File: src/rtl/muxn_pipe.sv
// Pipelined N:1 word multiplexer: radix-2 mux tree with optional registers
// between levels, valid/ready backpressure and out-of-range select flagging.
module muxn_pipe #(
  parameter int WIDTH      = 32,
  parameter int PRT        = 32,
  parameter int PIPE_EVERY = 1,
  parameter int BITPRT     = $clog2(PRT),
  parameter int NSTG       = (BITPRT + PIPE_EVERY - 1) / PIPE_EVERY
) (
  input  logic                 clk,
  input  logic                 rst_n,
  input  logic                 in_vld,
  output logic                 in_rdy,
  input  logic [BITPRT-1:0]    sel,
  input  logic [PRT*WIDTH-1:0] x,
  output logic                 out_vld,
  input  logic                 out_rdy,
  output logic [WIDTH-1:0]     y,
  output logic                 sel_err
);

  typedef logic [PRT-1:0][WIDTH-1:0] words_t;

  // Boundary signals between tree levels; index 0 is the block input,
  // index BITPRT is the output of the last (always registered) level.
  words_t            lvl_data [BITPRT+1];
  logic [BITPRT-1:0] lvl_sel  [BITPRT+1];
  logic              lvl_vld  [BITPRT+1];
  logic              lvl_err  [BITPRT+1];
  logic              stall;

  // A single global stall freezes every stage, so no per-stage skid is needed.
  assign stall  = out_vld && !out_rdy;
  assign in_rdy = !stall;

  assign lvl_data[0] = x;
  assign lvl_sel[0]  = sel;
  assign lvl_vld[0]  = in_vld;
  assign lvl_err[0]  = int'(sel) >= PRT;

  for (genvar lv = 0; lv < BITPRT; lv++) begin : g_lvl
    localparam int NIN     = (PRT + (1 << lv) - 1) >> lv;
    localparam int NOUT    = (NIN + 1) / 2;
    localparam bit HAS_REG = ((lv + 1) % PIPE_EVERY == 0) || (lv == BITPRT - 1);

    words_t mux_d;

    always_comb begin
      // NOTE: default every word first so unused slots never infer a latch.
      mux_d = '0;
      for (int k = 0; k < NOUT; k++) begin
        if (lvl_sel[lv][lv]) begin
          // A node without a b-leg yields 0 when the b side is selected.
          mux_d[k] = (2 * k + 1 < NIN) ? lvl_data[lv][(2 * k + 1 < NIN) ? 2 * k + 1 : 2 * k]
                                       : '0;
        end else begin
          mux_d[k] = lvl_data[lv][2 * k];
        end
      end
    end

    if (HAS_REG) begin : g_reg
      words_t            data_q;
      logic [BITPRT-1:0] sel_q;
      logic              vld_q;
      logic              err_q;

      always_ff @(posedge clk) begin
        // NOTE: sequential state uses non-blocking assignments only, so every
        // stage samples its upstream value from before this edge.
        if (!rst_n) begin
          // NOTE: data registers are reset too, so y reads 0 straight out of reset.
          data_q <= '0;
          sel_q  <= '0;
          vld_q  <= 1'b0;
          err_q  <= 1'b0;
        end else if (!stall) begin
          vld_q <= lvl_vld[lv];
          if (lvl_vld[lv]) begin
            data_q <= mux_d;
            sel_q  <= lvl_sel[lv];
            err_q  <= lvl_err[lv];
          end
        end
      end

      assign lvl_data[lv+1] = data_q;
      assign lvl_sel[lv+1]  = sel_q;
      assign lvl_vld[lv+1]  = vld_q;
      assign lvl_err[lv+1]  = err_q;
    end else begin : g_comb
      assign lvl_data[lv+1] = mux_d;
      assign lvl_sel[lv+1]  = lvl_sel[lv];
      assign lvl_vld[lv+1]  = lvl_vld[lv];
      assign lvl_err[lv+1]  = lvl_err[lv];
    end
  end

  // Output fields come straight from the last stage, so they hold while idle.
  assign out_vld = lvl_vld[BITPRT];
  assign sel_err = lvl_err[BITPRT];
  assign y       = lvl_err[BITPRT] ? '0 : lvl_data[BITPRT][0];

endmodule

File: config.mk
export PLATFORM = asap7
export DESIGN_NAME = muxn_pipe
export DESIGN_NICKNAME = d
export VERILOG_FILES = /design/src/rtl/muxn_pipe.sv
export SDC_FILE = /design/constraint.sdc
export NUM_CORES = 2
export LEC_CHECK = 0
export BUFFER_PORTS_ARGS = -buffer_cell BUFx2_ASAP7_75t_R
export CAP_MARGIN = 10
export CORE_MARGIN = 1.2
export CORE_UTILIZATION = 50
export CORNER = TC
export DETAILED_ROUTE_END_ITERATION = 7
export GPL_TIMING_DRIVEN = 0
export PLACE_DENSITY = 0.74
export SYNTH_ARGS = -nofsm -noshare
export SYNTH_HDL_FRONTEND = slang
export SYNTH_SLANG_ARGS = --single-unit
File: constraint.sdc
# times in ps, capacitances in fF
create_clock -name clk -period 730 [get_ports clk]
set_clock_uncertainty 15 [all_clocks]
set_input_delay 219 -clock clk [delete_from_list [all_inputs] [get_ports clk]]
set_output_delay 219 -clock clk [all_outputs]
set_load 2 [all_outputs]
==> flow_summary.yaml <==
outcome:
  status: "completed"
global_routing:
  grt.total_usage_pct: 13.2
  grt-ovfl-total: 0
  grt_pass1_vias: 53400
  grt_pass1_wl_mm: 29.0
  grt_max_degree: 26
finish:
  fin_nets: 8470
  final_area_um2: 881
  num_antenna_cells: 0
  final_common_cell: "BUFx2"
  syn_to_final_growth_pct: 14.8
  layout-drive-gt1-share_pct: 36.5
  final_cell_mix: "BUFx2, INVx1, DFFHQNx1"
synthesis:
  synth.avg_cell_area_um2: 0.122
  syn_nets: 7349
  syn-instance-count: 6316
  yosysWarnings: 1
  synth_seq_area_share_pct: 38.2
  ys_seq_elements: 1007
  synth_cell_type_count: 21
  synth_area_um2: 768
detailed_routing:
  wl_m3_mm: 9.19
  drt-m2-wl_mm: 7.41
  routed_via_density: 7.41
  drtAntennaViolNets: 0
  wl_per_cell_um: 2.55
  routed_wirelength_mm: 20.0
  drc: 0
  first_iter_violations: 1398
  vias: 58100
  first_pass_iters: 7
  dr_wl_m4_mm: 2.29
critical_path:
  rr_worst_depth: 7
  end_kind: "output port"
  cp_max_fo: 10
  rrSetupSlack_ps: 421
  r2r_start: "out_vld$_SDFFE_PN0N_"
  criticalPathCategory: "in -> out"
  crit_arrival_ps: 313
  cp-endpoint: "in_rdy"
  cp-start-kind: "input port"
  critPathLaunch: "out_rdy"
  cp.required_ps: 496
  r2r-end: "g_lvl[0].g_reg.data_q[237]$_SDFFE_PN0P_"
flow_run:
  cap_violations: 0
clock_tree:
  post_cts_resized: 0
  postCtsSetupRepairBufs: 0
  clock_sinks: 1007
  h-tree-depth: 2
  cts_buffers: 54
  cts_root_buf: "BUFx8"
  path_clk_slew_ps: 17
  tritoncts: "done"
  clock_path_buffers: 3
  hold_buffers: 0
  clk_latency_ps: 114
timing:
  timing.slew.headroom_pct: 72.0
  period_share_pct: 75.0
  drv_slew: 0
  tns_ps: 0
  holdWs_ps: 36.3
  final-hold-violation-count: 0
  fin_ws_ps: 183
  tightest_slew_ps: 89.5
  setup_viol: 0
  period_needed_ps: 547
  rsz0062_at_grt: "no"
  max_freq_mhz: 1830
power_and_ir_drop:
  vdd_drop_max_v: 0.00208
  leakage_uw: 0.832
  p_per_area_nw_per_um2: 4160
  power_uw: 3670
place:
  place_ws_ps: 180
  place.gp.congestion: 0.602
  io_buffers: 1065
  dp_hpwl_mm: 16.1
  place_area_um2: 856
worst_hold_path:
  hold_class: "reg -> reg"
floorplan:
  coreArea_um2: 1520
  fp.dieW_um: 41.6
  initial_core_util_pct: 50.5
  design.portCount: 1068
  rows: 144
  dieArea_um2: 1730
  fp.dieH_um: 41.6
worst max-delay path, stage by stage:
cell and delay [ps]:
BUFx2 20, NOR2x2 17, INVx3 22, BUFx2 31
logic make-up (layout without fill, tap and decap cells):
| logic type | Yosys count | in the layout | synth area share [%] |
|---|---|---|---|
| other | 1 | 1 | 0.00570 |
| buffers and inverters | 1812 | 2976 | 15.2 |
| flip-flops | 1007 | 1007 | 38.2 |
| AND/OR/NAND/NOR | 1014 | 1014 | 11.6 |
| AO/OA/AOI/OAI | 2482 | 2482 | 35.0 |
state kept, by name, indices dropped and copies added, names as in the netlist:
name	count
out_vld	1
g_lvl.g_reg.sel_q	10
g_lvl.g_reg.data_q	992
g_lvl.g_reg.vld_q	4
routing by layer:
layer / vias to the layer above / global-route usage (%) / part of all wire, %
M1: 22900 / - / -
M2: 30800 / 30.4 / 37
M3: 3578 / 26.0 / 46
M4: 789 / 4.23 / 11
M5: 9 / 4.02 / 5.5
M6: 0 / 0 / 0.080
M7: - / 0 / 0
metrics by stage:
step           util (%)  instances
2_1_floorplan         -       6316
3_3_place_gp       56.3       7742
3_5_place_dp       56.3       7742
4_1_cts            58.0       7841
5_1_grt            58.0       7841
6_report           58.0       7841
power by group:
part	switching (uW)	total (uW)	internal, uW
Clock	588	1280	687
Sequential	52.3	1770	1720
Combinational	316	618	302
worst min-delay path by stage:
stage               cells after the start                                    start  slack [ps]                                 endpoint
finish                                  1   g_lvl[0].g_reg.data_q[11]$_SDFFE_PN0P_          36   g_lvl[0].g_reg.data_q[11]$_SDFFE_PN0P_
global route                            1   g_lvl[0].g_reg.data_q[11]$_SDFFE_PN0P_          37   g_lvl[0].g_reg.data_q[11]$_SDFFE_PN0P_
CTS                                     1  g_lvl[0].g_reg.data_q[453]$_SDFFE_PN0P_          37  g_lvl[0].g_reg.data_q[453]$_SDFFE_PN0P_
detailed placement                      1  g_lvl[0].g_reg.data_q[477]$_SDFFE_PN0P_          37  g_lvl[0].g_reg.data_q[477]$_SDFFE_PN0P_
global placement                        1  g_lvl[0].g_reg.data_q[393]$_SDFFE_PN0P_          36  g_lvl[0].g_reg.data_q[393]$_SDFFE_PN0P_
floorplan                               1  g_lvl[0].g_reg.data_q[153]$_SDFFE_PN0P_          35  g_lvl[0].g_reg.data_q[153]$_SDFFE_PN0P_
synthesized netlist by cell type (all sizes together):
cell,instances,area [um^2]
OAI22,512,74.6
OR3,5,0.437
OAI21,1,0.117
AO21,961,84.1
OA21,518,52.9
TIELO,1,0.0437
BUF,550,61.1
AND3,4,0.350
INV,1262,55.2
OA211,489,57.0
OR2,1,0.0875
NAND2,516,45.1
AND2,6,0.525
AOI211,1,0.175
NOR2,482,42.2
DFFHQN,1007,294
cell type report:
class / instances / area [um^2]
Inverter: 1262 / 55.2
Fill cell: 8234 / 639
Clock inverter: 17 / 2.20
Multi-Input combinational cell: 3496 / 358
Timing Repair Buffer: 1065 / 77.6
Tie cell: 1 / 0.0437
Tap cell: 361 / 10.5
Clock buffer: 82 / 23.3
Sequential cell: 1007 / 294
Buffer: 550 / 61.1
Note: power is estimated with default switching activity, not from simulation.
